--- config.mk ---
export PLATFORM = ihp-sg13g2
export DESIGN_NAME = mux_en_src_launch
export DESIGN_NICKNAME = d
export VERILOG_FILES = /design/src/rtl/mux_en_sync_pkg.sv /design/src/rtl/sync_bit.sv /design/src/rtl/mux_en_src_launch.sv
export SDC_FILE = /design/constraint.sdc
export NUM_CORES = 1
export LEC_CHECK = 0
export ABC_CLOCK_PERIOD_IN_PS = 1940
export BUFFER_PORTS_ARGS = -buffer_cell sg13g2_buf_1
export CAP_MARGIN = 20
export CORE_AREA = 24 24 87 90
export CTS_CLUSTER_SIZE = 7
export DETAILED_ROUTE_END_ITERATION = 6
export DIE_AREA = 0 0 111 114
export SYNTH_ARGS = -nofsm -noshare
export SYNTH_HDL_FRONTEND = slang
export SYNTH_SLANG_ARGS = --single-unit
--- constraint.sdc ---
create_clock -name clk1 -period 1.94 [get_ports clk1]
set_clock_uncertainty 0.1 [all_clocks]
set_input_delay 0.388 -clock clk1 [delete_from_list [all_inputs] [get_ports clk1]]
set_output_delay 0.388 -clock clk1 [all_outputs]
set_load 0.05 [all_outputs]
--- src/rtl/mux_en_sync_pkg.sv ---
// ----------------------------------------------------------------------------
// mux_en_sync_pkg : shared types and defaults for the MUX-enable synchronizer
// Rev 1.0
// ----------------------------------------------------------------------------
`default_nettype none

package mux_en_sync_pkg;

  typedef enum logic [1:0] {
    IDLE    = 2'd0,
    LOAD    = 2'd1,
    ASSERT  = 2'd2,
    RELEASE = 2'd3
  } launch_state_e;

  localparam int DEF_WIDTH       = 8;
  localparam int DEF_HOLD_CYCLES = 3;
  localparam int DEF_SYNC_STAGES = 2;

endpackage

`default_nettype wire

--- src/rtl/sync_bit.sv ---
// ----------------------------------------------------------------------------
// sync_bit : N-flop single-bit synchronizer, async active-low reset to 0
// Rev 1.0
// ----------------------------------------------------------------------------
`default_nettype none

module sync_bit #(
  parameter int STAGES = 2
) (
  input  logic clk,
  input  logic rst_n,
  input  logic d,
  output logic q
);

  logic [STAGES-1:0] sync_q;
  logic [STAGES-1:0] sync_d;

  always_comb begin
    sync_d = {sync_q[STAGES-2:0], d};
  end

  always_ff @(posedge clk or negedge rst_n) begin
    if (!rst_n) begin
      sync_q <= '0;
    end else begin
      sync_q <= sync_d;
    end
  end

  assign q = sync_q[STAGES-1];

endmodule

`default_nettype wire

--- src/rtl/mux_en_src_launch.sv ---
// ----------------------------------------------------------------------------
// mux_en_src_launch : clk1 launch stage holding data stable under a 4-phase en/ack
// Rev 1.0
// ----------------------------------------------------------------------------
`default_nettype none

module mux_en_src_launch
  import mux_en_sync_pkg::*;
#(
  parameter int width       = DEF_WIDTH,
  parameter int HOLD_CYCLES = DEF_HOLD_CYCLES,
  parameter int SYNC_STAGES = DEF_SYNC_STAGES
) (
  input  logic             clk1,
  input  logic             rst_n,
  input  logic             in_valid,
  input  logic [width-1:0] in_data,
  output logic             in_ready,
  output logic [width-1:0] data_out,
  output logic             en_out,
  input  logic             ack_in,
  output logic             busy
);

  localparam int               CNT_W    = $clog2(HOLD_CYCLES + 1);
  localparam logic [CNT_W-1:0] CNT_LAST = CNT_W'(HOLD_CYCLES - 1);

  launch_state_e    state_q, state_d;
  logic [CNT_W-1:0] cnt_q, cnt_d;
  logic [width-1:0] data_q, data_d;
  logic             en_q, en_d;
  logic             ready_q, ready_d;
  logic             busy_q, busy_d;
  logic             ack_s;

  sync_bit #(
    .STAGES (SYNC_STAGES)
  ) u_ack_sync (
    .clk   (clk1),
    .rst_n (rst_n),
    .d     (ack_in),
    .q     (ack_s)
  );

  always_comb begin
    state_d = state_q;
    cnt_d   = cnt_q;
    data_d  = data_q;
    en_d    = en_q;
    ready_d = ready_q;
    busy_d  = busy_q;
    case (state_q)
      IDLE: begin
        if (in_valid && ready_q) begin
          data_d  = in_data;
          ready_d = 1'b0;
          busy_d  = 1'b1;
          state_d = LOAD;
        end else begin
          // a stale ack from the previous word blocks new launches
          ready_d = ~ack_s;
        end
      end
      LOAD: begin
        en_d    = 1'b1;
        cnt_d   = '0;
        state_d = ASSERT;
      end
      ASSERT: begin
        if (cnt_q == CNT_LAST) begin
          if (ack_s) begin
            en_d    = 1'b0;
            state_d = RELEASE;
          end
        end else begin
          cnt_d = cnt_q + CNT_W'(1);
        end
      end
      RELEASE: begin
        if (!ack_s) begin
          busy_d  = 1'b0;
          ready_d = 1'b1;
          state_d = IDLE;
        end
      end
      default: begin
        state_d = IDLE;
      end
    endcase
  end

  always_ff @(posedge clk1 or negedge rst_n) begin
    if (!rst_n) begin
      state_q <= IDLE;
      cnt_q   <= '0;
      data_q  <= '0;
      en_q    <= 1'b0;
      ready_q <= 1'b0;
      busy_q  <= 1'b0;
    end else begin
      state_q <= state_d;
      cnt_q   <= cnt_d;
      data_q  <= data_d;
      en_q    <= en_d;
      ready_q <= ready_d;
      busy_q  <= busy_d;
    end
  end

  assign in_ready = ready_q;
  assign data_out = data_q;
  assign en_out   = en_q;
  assign busy     = busy_q;

endmodule

`default_nettype wire
## Word-level counts from Yosys, hierarchy flattened

Cells that the tools add are included.

- Bits in registers: 17
- Bits of input ports: 12
- Output and inout bits: 11
- Logic and storage cells: 44

- $add $sub $neg: 1
- Equality and inequality tests: 9
- Muxes and demuxes: 16
- Bitwise operators: 1
- Reductions and logical operators: 10

Operators with widths:

| operator | count |
|---|---|
| 2-bit two-way mux | 5 |
| 2-bit != test (second input constant) | 4 |
| 2-bit one-hot mux with 4 select lines | 1 |
| 2-bit equality test (second input constant) | 3 |
| 1-bit two-way mux | 6 |
| 1-bit one-hot mux with 2 select lines | 3 |
| 2-bit AND reduction | 3 |
| 3-bit AND reduction | 2 |
| 2-bit one-hot mux with 2 select lines | 1 |
| 4-bit AND reduction | 1 |
| 2-bit nonzero test | 2 |
| 2-bit by 1-bit adder with 2-bit output (second input constant) | 1 |
| 2-bit by 1-bit equality test with 1-bit output (second input constant) | 1 |
| 2-bit logical NOT | 1 |
| 2-bit by 1-bit != test with 1-bit output (second input constant) | 1 |
| 1-bit logical AND | 1 |
| 1-bit inverter | 1 |

## Logic depth before layout (Yosys ltp)

Gate-level depths: netlist of the first run.

- Depth after elaboration: 3
- Mapped depth: 5
- Mapped depth without buffers: 3

## Hierarchy

A second synthesis of the first run with hierarchy kept.

- Cell total of the unflattened synthesis: 54
- Area total of the unflattened synthesis: 1,300.8 um^2

Modules (own cells, without submodules):

| module | instances | cells each | area an instance (um^2) | sequential area each (um^2) |
|---|---|---|---|---|
| mux_en_src_launch | 1 | 52 | 1,202.9 | 734.8 |
| sync_bit | 1 | 2 | 98.0 | 98.0 |

## Worst setup path after synthesis of the first run

Ideal clock, no wire load.

- Path type: input to register
- Start: input in_valid
- End: register data_q[0] (netlist: data_out[0])
- Library setup time: 0.123 ns
- Data arrival time: 0.735 ns
- Data required time: 1.717 ns
- Slack: 0.981 ns
- Stages on the path: 4
- Buffers on the path: 1
- Cell sequence: nand2_2 -> nor2b_2 -> buf_8 -> mux2_1

- Cells in the longest elaborated chain, start to end: 2

Ends and longest elaborated chain:

| item | RTL line | text |
|---|---|---|
| from (decl) | mux_en_src_launch.sv:16 | `input logic in_valid,` |
| 1-bit logical AND | mux_en_src_launch.sv:54 | `if (in_valid && ready_q) begin` |
| 2-bit AND reduction (no source line) | -- |  |
| to (signal assigned) | mux_en_src_launch.sv:103 | `data_q <= data_d;` |
| to (decl) | mux_en_src_launch.sv:30 | `logic [width-1:0] data_q, data_d;` |

Every way passes these cells.
A chain may end at the register's enable or synchronous reset.

## Worst setup path after layout of the first run

- Start: register state_q[0]
- End: register data_q[1] (netlist: data_out[1])

- Cells in the longest elaborated chain, start to end: 2

Ends and longest elaborated chain:

| item | RTL line | text |
|---|---|---|
| from (decl) | mux_en_src_launch.sv:28 | `launch_state_e state_q, state_d;` |
| from (signal assigned) | mux_en_src_launch.sv:101 | `state_q <= state_d;` |
| 2-bit logical NOT | mux_en_src_launch.sv:52 | `case (state_q)` |
| 2-bit AND reduction (no source line) | -- |  |

Every way passes these cells.

==> impl_results.md, run 1 <==
* Die area at around 13,000 sq um
* Initial DRC count at 44
* Mapped Nets at 67
* # nets final at slightly below 100
* Die Span Y at 114 microns
* Worst path bufs/invs at 1
* TritonCTS Buffers at 5
* DRT Pass-1 Iters at 4
* Vias per cell at approximately 5.5
* Max-cap viol count at 0
* Largest family of logic cells by synthesized area: simple AND/OR/NAND/NOR gates
* Status: finished clean
* Hold Crit Class: reg -> reg
* Synthesis-to-layout area growth at 15.80%
* Final min period at between 1 and 1.5 ns
* Global route overflow at 0
* Clock buffer depth at 2
* Wl on Metal2 at about 1200 microns
* Syn. warnings at 1
* Compound-cell area share of the yosys netlist at approximately 5.4%
* Total number of vias at about 480
* Final period util at between 50 and 60%
* Routed Antenna Nets at 0
* GRT Resource Usage Total at under 10%
* Synthesized-area fraction occupied by and/or/nand/nor cells at a little over an eighth
* Mapped Area at between 1000 and 1500 sq um
* Slew HR at between 90% and 100%
* Setup-failing EPs final at 0
* CP top delay family: flip-flops
* Ports at 23
* Sequential share of the synthesized area at 64.74%
* Worst-Margin Slew at approximately 0.24 ns
* Critical path's slowest cell: dfrbpq_1
* Max Slew Vio Count at 0
* Crit path launch: state_q[0]$_DFFE_PN0P_
* Initial core utilization at 33.83%
* CP Capture Type: flop
* Seq cells post-synth at 17
* Initial antenna violation count at 0
* WS Path Type: reg -> reg
* P per Cell Area at between 800 and 900 nW/um^2
* Levels on crit path at 4
* Worst setup SP type: flop
* Worst reg2reg setup slack at roughly 0.81 ns
* Resize count post-CTS at 0
* Post-synth top area share at about two thirds
* LEAKAGE at roughly 150 nW
* Cells after Synth at between 50 and 60
* Post-cts hold buffer count at 0
* Row count at 16
* Tap Count at 0
* Multiplexer share of the synthesized area at a little under an eighth
* Xor-xnor portion of the synthesized cell area at 0%
* RR Endpoint: data_out[1]$_DFFE_PN0P_
* Area contributors post-synth: dfrbpq_1, mux2_1, buf_8, o21ai_1, nand2b_1
* Crit path to: data_out[1]$_DFFE_PN0P_
* Metal4 wire len at between 15 and 20 microns
* CP Max Fanout at 8
* Clock sinks at 17
* RSZ-0062 raised after global routing: no
* Number of antenna diodes at 0
* Yosys top cell by area: dfrbpq_1
* Root buf cell: buf_2
* CTS tree: built
* Final wirelength at about 2300 microns
* Yosys cell types at 20
* Chip width at roughly 110 microns
* Setup TNS at 0 ns
* CP Data Arrival Time at about 1.1 ns
* Hold Vio Cnt, Final at 0
* First-pass GRT wire length at roughly 3500 microns
* Fraction of layout cells with a size suffix above 1 at under 10%
* Final core utilization at approximately 39%
* Hold Slack at 0.09878 ns
* Avg Inst Size Synth at around 23 sq um
* Postcts setup bufs at 0
* Pre-CTS setup slack at around 0.7 ns
* R2r startpoint: state_q[0]$_DFFE_PN0P_
* Vias in the first global route at 524
* Core Footprint at 3803 sq um
* Post-route DRC at 0
* Metal3 wire length at 1090 microns
* Highest achievable clock rate at between 800 and 900 MHz
* Peak supply drop at ~0.0060 V
* H-Tree Depth at 2
* Worst path max stage delay at ~0.25 ns
* Final Worst Setup Slack at between 0.8 and 0.9 ns
* Clk Latency, worst-skew pair at about 0.19 ns
* Routability cong. at around 0.49
* Largest net degree at the start of global routing at 9
* R2R cell count at 4
* DP HPWL at 1726 microns
* # port buffers at 22
* CP required at approximately 1.9 ns
* Worst-path clk slew at 0.06 ns
* Filler cells at roughly 240
* Cell Chain, Critical Path: nor2_2 -> nor2b_2 -> buf_1 -> mux2_1
* Max-fanout violation count at 0
* Routed length per placed instance at around 26 microns
[cell families (layout without fill, tap and decap cells)]
family / after synthesis / in the layout
compound gates: 7 / 7
buf+inv: 5 / 37
flops: 17 / 17
mux: 8 / 8
simple gates: 18 / 18
[registers in the layout, summed over array words and instances, names as in the netlist]
name               cells
busy                   1
cnt_q                  2
data_out               8
en_out                 1
in_ready               1
state_q                2
u_ack_sync.sync_q      2
[final cells by class]
cell class | count | area [sq um] | area share [%]
repair buffers | 26 | 188.7 | 12.67
multi-input cells | 33 | 390.1 | 26.19
clock buffers | 5 | 45.36 | 3.045
flip-flops and latches | 17 | 832.8 | 55.91
inverters | 3 | 16.33 | 1.096
clock inverters | 3 | 16.33 | 1.096
[Yosys cell counts]
| library cell | number |
|---|---|
| a21o_1 | 1 |
| nor2_2 | 1 |
| or2_1 | 1 |
| nand3b_1 | 2 |
| o21ai_1 | 4 |
| nand2_1 | 2 |
| buf_8 | 2 |
| nor2b_1 | 1 |
| a21oi_1 | 1 |
| and2_1 | 1 |
| dfrbpq_1 | 17 |
| nand2_2 | 1 |
| mux2_1 | 8 |
| nor2b_2 | 1 |
| nor3_1 | 1 |
| nand3_1 | 3 |
| a22oi_1 | 1 |
| inv_1 | 3 |
| nand2b_1 | 3 |
| nand4_1 | 1 |
[layout by cell type, fill, tap and decap left out, drive strengths merged, types with 2 or more instances in the layout]
cell	count
buf	31
dfrbpq	17
mux2	8
inv	6
o21ai	4
nand2b	3
nand3	3
nand2	3
nand3b	2
nor2b	2
[metal layers]
metal	track usage [%]	share of wire [%]	up-vias
Metal1	-	-	263
Metal2	7.057	51	210
Metal3	4.518	48	4
Metal4	0	0.84	0
Metal5	0	0	-
[worst register-to-register path, delay by kind of cell, from the launching register on]
family,cells,stage delay (ns)
flip-flops,1,0.25
AND/OR/NAND/NOR,2,0.25
buffers and inverters,1,0.21
multiplexers,1,0.21
[through the flow]
stage          instance area (sq um)  instances  power [W]
5_1_grt                         1490         87   0.001406
6_report                        1490         87   0.001327
3_3_place_gp                    1428         79   0.001196
4_1_cts                         1490         87   0.001345
3_5_place_dp                    1428         79   0.001202
2_1_floorplan                   1286         55   0.001110
[power breakdown]
part | switching (W) | internal, W | total (W)
sequential | 0.0000654 | 0.000681 | 0.000746
clock | 0.0000812 | 0.0000558 | 0.000137
combinational | 0.000293 | 0.000150 | 0.000443
[how the worst min path moves through the flow]
stage | from | to | slack, ns | cells after the start
final | u_ack_sync.sync_q[0]$_DFF_PN0_ | u_ack_sync.sync_q[1]$_DFF_PN0_ | 0.1 | 0
after global routing | u_ack_sync.sync_q[0]$_DFF_PN0_ | u_ack_sync.sync_q[1]$_DFF_PN0_ | 0.11 | 0
after CTS | u_ack_sync.sync_q[0]$_DFF_PN0_ | u_ack_sync.sync_q[1]$_DFF_PN0_ | 0.10 | 0
after detailed placement | u_ack_sync.sync_q[0]$_DFF_PN0_ | u_ack_sync.sync_q[1]$_DFF_PN0_ | 0.09 | 0
after global placement | u_ack_sync.sync_q[0]$_DFF_PN0_ | u_ack_sync.sync_q[1]$_DFF_PN0_ | 0.09 | 0
after floorplan | u_ack_sync.sync_q[0]$_DFF_PN0_ | u_ack_sync.sync_q[1]$_DFF_PN0_ | 0.08 | 0
No activity file was read; power rests on OpenSTA's default activity.
==> inputs of run 2 (changes only) <==
--- a/config.mk
+++ b/config.mk
@@ -5,7 +5,8 @@
 export SDC_FILE = /design/constraint.sdc
 export NUM_CORES = 1
 export LEC_CHECK = 0
-export ABC_CLOCK_PERIOD_IN_PS = 1940
+export ABC_AREA = 1
+export ABC_CLOCK_PERIOD_IN_PS = 1000
 export BUFFER_PORTS_ARGS = -buffer_cell sg13g2_buf_1
 export CAP_MARGIN = 20
 export CORE_AREA = 24 24 87 90
==> constraint.sdc (replaced) <==
create_clock -name clk1 -period 1 [get_ports clk1]
set_clock_uncertainty 0.1 [all_clocks]
set_input_delay 0.2 -clock clk1 [delete_from_list [all_inputs] [get_ports clk1]]
set_output_delay 0.2 -clock clk1 [all_outputs]
set_load 0.05 [all_outputs]
==> run 2 against run 1 <==
  * Total power up 84%
  * Die area did not move
  * Clock-buffer cell count unchanged
  * Sequential cell count did not move
  * Via count grew 17%
  * Sequential power rose by 86%
  * Synthesized cell count up 44%
  * Setup slack worse by 0.72 ns
  * Global-route usage up 0.11 points
  * Critical path type is now reg -> out
  * Critical endpoint is now in_ready
==> impl_results.md, run 2 <==
* DP HPWL at 1905 microns (+10%)
* WS Path Type: reg -> out
* Die Span Y at 114 microns (unchanged)
* DRT Pass-1 Iters at 4 (unchanged)
* Fraction of layout cells with a size suffix above 1 at 10.34% (+1.1 points)
* Syn. warnings at 1 (unchanged)
* # nets final at 127 (+30%)
* H-Tree Depth at 2 (unchanged)
* Switch share at 33.75% (+0.58 points)
* CP Capture Type: output port
* # port buffers at 22 (unchanged)
* Yosys top cell by area: dfrbpq_1
* Number of antenna diodes at 0 (unchanged)
* CP Max Fanout at 3 (-5)
* Routed Antenna Nets at 0 (unchanged)
* Ports at 23 (unchanged)
* Placed insts at 104 (+32%)
* Total number of vias at 557 (+17%)
* Routed length per placed instance at 20.64 microns (-21%)
* RSZ-0062 raised after global routing: no
* Largest net degree at the start of global routing at 9 (unchanged)
* Root buf cell: buf_2
* Commonest cells in the netlist: nand2_1, dfrbpq_1, inv_1, o21ai_1, a21oi_1
* Setup TNS at 0 ns (unchanged)
* First-pass GRT wire length at 3844 microns (+11%)
* Hold Vio Cnt, Final at 0 (unchanged)
* Tap Count at 0 (unchanged)
* Row count at 16 (unchanged)
* Sequential share of power at 56.9% (+0.7 points)
* Worst-path clk slew at 0.06 ns (about the same)
* Post-route DRC at 0 (unchanged)
* Initial antenna violation count at 0 (unchanged)
* GRT Resource Usage Total at 2.917% (+0.11 points)
* Cell Chain, Critical Path: buf_1
* Worst path max stage delay at 0.22 ns (-0.03 ns)
* Final wirelength at 2394 microns (+5.4%)
* CP top delay family: buffers and inverters
* Worst-Margin Slew at 0.2290 ns (-0.008295 ns)
* Setup-failing EPs final at 0 (unchanged)
* Routability cong. at 0.4823 (-1.6%)
* Wl on Metal2 at 1337 microns (+15%)
* Overall Power at 0.002447 W (+84%)
* Avg Inst Size Synth at 16.79 sq um (-28%)
* Leading cell type in the layout, fill and taps excluded: buf_1
* P_sw at 0.0008259 W (+88%)
* Clock sinks at 17 (unchanged)
* Max FFs per register at 8 (unchanged)
* CP required at 0.70 ns (-1.21 ns)
* Yosys cell types at 14 (-30%)
* Max-fanout violation count at 0 (unchanged)
* Max Slew Vio Count at 0 (unchanged)
* CP Data Arrival Time at 0.61 ns (-0.50 ns)
* Slew HR at 90.87% (+0.33 points)
* Cells after Synth at 79 (+44%)
* Highest achievable clock rate at around 1100 MHz
* Core Footprint at 3803 sq um (unchanged)
* Mapped Nets at 91 (+36%)
* Sequential share of the synthesized area at 62.79% (-2.0 points)
* Max-cap viol count at 0 (unchanged)
* TritonCTS Buffers at 5 (unchanged)
* Chip width at 111 microns (unchanged)
* Vias in the first global route at 575 (+9.7%)
* Int Power at 0.001621 W (+83%)
* Mapped Area at 1326 sq um (+3.1%)
* Synthesis-to-layout area growth at 22.71%
* Most frequent cell after synthesis: nand2_1
* Final non-filler cell total at 116 (+33%)
* Critical path's slowest cell: buf_1
* LEAKAGE at 140.4 nW (-7.3%)
* Post-synth top flop: dfrbpq_1
* Seq cells post-synth at 17 (unchanged)
* Metal4 wire len at 23 microns (+21%)
* Final core utilization at 42.80% (+3.6 points)
* Post-synth top area share at 62.79% (-2.0 points)
* Initial DRC count at 23 (-48%)
* Clock buffer depth at 2 (unchanged)
* Final min period at roughly 0.9 ns
* Worst path bufs/invs at 1 (unchanged)
* Combinational power share at 32.5% (-0.9 points)
* P per Cell Area at 1504 nW/um^2 (+69%)
* Worst setup SP type: flop
* Clk Latency, worst-skew pair at 0.18 ns (about the same)
* Peak supply drop at 0.01555 V (+160%)
* Most frequent cells in the layout: buf_1, nand2_1, inv_1
* Initial core utilization at 34.88% (+1.0 points)
* Status: finished clean
* Hold Crit Class: in -> reg
* Metal3 wire length at 1033 microns (-5.2%)
* Global route overflow at 0 (unchanged)
* Vias per cell at 4.802 (-12%)
* CTS tree: built
* Area contributors post-synth: dfrbpq_1, nand2_1, o21ai_1, inv_1, a21oi_1
* Final period util at roughly nine tenths
* Die area at 12,650 sq um (unchanged)
* Clock power frac at 10.5% (+0.2 points)
[run 2: cell count changes after synthesis, moves of 2 or more]
cell / change
a21oi_1: +3
inv_1: +11
mux2_1: -8
nand2_1: +21
nor2_1: +2
o21ai_1: +5
[run 2: cell families after synthesis]
family / synth area share [%]
compound gates: 8.892
buf+inv: 7.524
flops: 62.79
simple gates: 20.79
[run 2: cell type report]
cell class	count	area, sq um
Clock buffer	5	45.36
Clock inverter	3	16.33
Fill cell	250	2175
Inverter	14	76.20
Multi-Input combinational cell	47	393.7
Sequential cell	17	834.6
Timing Repair Buffer	30	261.3
[run 2: worst paths after layout]
check | start | endpoint | slack, ns | depth (start not counted)
worst max register to register | state_q[1]$_DFFE_PN0P_ | data_out[5]$_DFFE_PN0P_ | 0.12 | 4
worst min-delay path | in_data[6] | data_out[6]$_DFFE_PN0P_ | 0.08 | 3
max in group asynchronous | rst_n | data_out[3]$_DFFE_PN0P_ | 0.44 | 2
worst min register to register | u_ack_sync.sync_q[0]$_DFF_PN0_ | u_ack_sync.sync_q[1]$_DFF_PN0_ | 0.11 | 0
worst max-delay path | in_ready$_DFFE_PN0P_ | in_ready | 0.09 | 1
min in group asynchronous | rst_n | data_out[7]$_DFFE_PN0P_ | 0.24 | 1
[run 2: timing repair]
item	in CTS	in global routing
setup buffers	0	3
endpoints found under the hold margin	1	0
setup endpoints to repair	0	7
hold buffers	1	0
resized for setup	0	1
[run 2: power groups by stage]
stage	clock (W)	sequential, W	combinational (W)
floorplan	0	0.00169	0.000302
global placement	0	0.00140	0.000780
detailed placement	0	0.00141	0.000797
CTS	0.000266	0.00140	0.000800
global route	0.000293	0.00142	0.000878
finish	0.000258	0.00139	0.000795
[run 2: metal layers]
metal | share of wire [%] | up-vias | GRT usage [%]
Metal3 | 43 | 7 | 4.803
Metal5 | 0 | - | 0
Metal1 | - | 330 | -
Metal2 | 56 | 220 | 7.173
Metal4 | 0.96 | 0 | 0
[run 2: metrics by stage]
| stage | hold WS, ns | setup slack, ns | cell area, sq um |
|---|---|---|---|
| CTS | 0.07253 | 0.06538 | 1604 |
| global placement | 0.09321 | 0.1093 | 1526 |
| finish | 0.07660 | 0.08622 | 1628 |
| global route | 0.07411 | 0.02875 | 1628 |
| detailed placement | 0.08996 | 0.06981 | 1526 |
| floorplan | 0.08358 | 0.02470 | 1326 |
==> inputs of run 3 (changes only) <==
--- a/config.mk
+++ b/config.mk
@@ -9,10 +9,13 @@
 export ABC_CLOCK_PERIOD_IN_PS = 1000
 export BUFFER_PORTS_ARGS = -buffer_cell sg13g2_buf_1
 export CAP_MARGIN = 20
-export CORE_AREA = 24 24 87 90
+export CELL_PAD_IN_SITES_DETAIL_PLACEMENT = 1
+export CELL_PAD_IN_SITES_GLOBAL_PLACEMENT = 2
+export CORE_MARGIN = 24
+export CORE_UTILIZATION = 29
 export CTS_CLUSTER_SIZE = 7
 export DETAILED_ROUTE_END_ITERATION = 6
-export DIE_AREA = 0 0 111 114
+export PLACE_DENSITY_LB_ADDON = 0.1
 export SYNTH_ARGS = -nofsm -noshare
 export SYNTH_HDL_FRONTEND = slang
 export SYNTH_SLANG_ARGS = --single-unit
==> run 3 against run 2 <==
  * Critical path depth unchanged
  * Global-route usage decreased by 0.094 points
  * Total power decreased by 0.48%
  * Sequential cell count unchanged
  * Clock-buffer cell count unchanged
  * Core utilization decreased by 6.3 points
  * Sequential share of layout area increased by 1.7 points
  * Final cell count decreased by 2.6%
  * Critical endpoint unchanged
  * Largest power group unchanged
  * Highest routed layer is now Metal3
==> impl_results.md, run 3 (synthesized netlist as in run 2, its figures left out) <==
* Vias per cell at 4.814 (+0.26%)
* Final non-filler cell total at 113 (-2.6%)
* Final min period at 0.9046 ns (-0.009208 ns)
* Final wirelength at 2543 microns (+6.2%)
* Worst setup SP type: flop
* Clock buffer depth at 2 (unchanged)
* Peak supply drop at 0.01019 V (-34%)
* Slew HR at 90.81% (about the same)
* CP Capture Type: output port
* TritonCTS Buffers at 5 (unchanged)
* Most frequent cells in the layout: nand2_1, buf_1, inv_1
* Routed Antenna Nets at 0 (unchanged)
* Vias in the first global route at 602 (+4.7%)
* Pre-CTS setup slack at 0.06123 ns (-0.008575 ns)
* DRT Pass-1 Iters at 3 (-1)
* H-Tree Depth at 2 (unchanged)
* Number of antenna diodes at 0 (unchanged)
* Hold Vio Cnt, Final at 0 (unchanged)
* Die Span Y at 115.6 microns (+1.4%)
* Core Footprint at 4318 sq um (+14%)
* Clock sinks at 17 (unchanged)
* Max-cap viol count at 0 (unchanged)
* P per Cell Area at 1545 nW/um^2 (+2.7%)
* Cell Chain, Critical Path: buf_1
* Hold Crit Class: in -> reg
* CP Max Fanout at 3 (unchanged)
* Metal3 wire length at 1066 microns (+3.2%)
* CP Data Arrival Time at 0.60 ns (about the same)
* Post-route DRC at 0 (unchanged)
* Worst path bufs/invs at 1 (unchanged)
* # nets final at 124 (-2.4%)
* Max FFs per register at 8 (unchanged)
* CP required at 0.70 ns (about the same)
* Metal4 wire len at 0 microns (-100%)
* Initial antenna violation count at 0 (unchanged)
* WS Path Type: reg -> out
* RSZ-0062 raised after global routing: no
* Chip width at 115.6 microns (+4.2%)
* Setup-failing EPs final at 0 (unchanged)
* Placed insts at 104 (unchanged)
* # port buffers at 22 (unchanged)
* Routed length per placed instance at 22.50 microns (+9.0%)
* Worst-Margin Slew at 0.2306 ns (+0.001597 ns)
* Initial DRC count at 20 (-13%)
* Wl on Metal2 at 1477 microns (+10%)
* Status: finished clean
* Fraction of layout cells with a size suffix above 1 at 10.62% (+0.27 points)
* Critical path's slowest cell: dfrbpq_1
* Final period util at 90.46% (-0.92 points)
* Global route overflow at 0 (unchanged)
* Clk Latency, worst-skew pair at 0.18 ns (about the same)
* DP Area at 1497 sq um (-1.9%)
* Total number of vias at 544 (-2.3%)
* Setup TNS at 0 ns (unchanged)
* Die area at 13,370 sq um (+5.7%)
* Initial core utilization at 30.71% (-4.2 points)
* Worst-path clk slew at 0.06 ns (about the same)
* First-pass GRT wire length at 3981 microns (+3.6%)
* Max Slew Vio Count at 0 (unchanged)
* Synthesis-to-layout area growth at 18.88%
* Routability cong. at 0.4661 (-3.4%)
* Worst path max stage delay at 0.21 ns (about the same)
* DP HPWL at 2071 microns (+8.7%)
* Tap Count at 0 (unchanged)
* GRT Resource Usage Total at 2.823% (-0.094 points)
* Postcts setup bufs at 0 (unchanged)
* Largest net degree at the start of global routing at 9 (unchanged)
* Final Worst Setup Slack at 0.09543 ns (+0.009208 ns)
* Max-fanout violation count at 0 (unchanged)
* Highest achievable clock rate at 1105 MHz (+1.0%)
* Finished Cell Area at 1577 sq um (-3.1%)
* Ports at 23 (unchanged)
* CP top delay family: flip-flops
* CTS tree: built
* Root buf cell: buf_2
* LEAKAGE at 166.8 nW (+19%)
* Row count at 17 (+1)
## run 3: changes by cell type in the layout (fill, tap and decap cells not counted)
| cell | delta |
|---|---|
| buf_1 | -3 |
| buf_2 | +2 |
| buf_8 | -2 |
## run 3: per-stage QoR
step	utilization, %	hold slack (ns)	power, W
after floorplan	-	0.08358	0.001988
after global placement	34.66	0.08486	0.002195
after detailed placement	34.66	0.08564	0.002205
after CTS	36.47	0.07150	0.002476
after global routing	36.51	0.05977	0.002599
final	36.51	0.08021	0.002435
## run 3: final timing paths
kind | slack [ns] | endpoint | cells after the start | start
min reg2reg | 0.10 | u_ack_sync.sync_q[1]$_DFF_PN0_ | 0 | u_ack_sync.sync_q[0]$_DFF_PN0_
min | 0.08 | data_out[1]$_DFFE_PN0P_ | 3 | in_data[1]
min in group asynchronous | 0.11 | data_out[7]$_DFFE_PN0P_ | 1 | rst_n
max | 0.1 | in_ready | 1 | in_ready$_DFFE_PN0P_
max in group asynchronous | 0.49 | u_ack_sync.sync_q[1]$_DFF_PN0_ | 2 | rst_n
max reg2reg | 0.11 | data_out[1]$_DFFE_PN0P_ | 4 | state_q[1]$_DFFE_PN0P_
## run 3: layout make-up
| type | count | area, sq um |
|---|---|---|
| multi-input combinational | 47 | 393.7 |
| sequential | 17 | 834.6 |
| clock inverter | 3 | 16.33 |
| timing repair buffer | 27 | 210.5 |
| inverter | 14 | 76.20 |
| fill | 323 | 2742 |
| clock buffer | 5 | 45.36 |
## run 3: report_power, final
part / switching (W) / internal [W]
clock: 0.000155 / 0.000108
sequential: 0.000108 / 0.00128
combinational: 0.000563 / 0.000219
total: 0.000825 / 0.00161
## run 3: timing repair
action                     in CTS  in global routing
resized for setup               0                  1
hold endpoints to repair        1                  0
hold buffers                    1                  0
setup endpoints to repair       0                  8
## run 3: per-layer routing
metal / track usage [%] / vias to the layer above / share of wire, %
Metal5: 0 / - / 0
Metal4: 0 / 0 / 0
Metal3: 4.490 / 0 / 42
Metal2: 7.104 / 223 / 58
Metal1: - / 321 / -
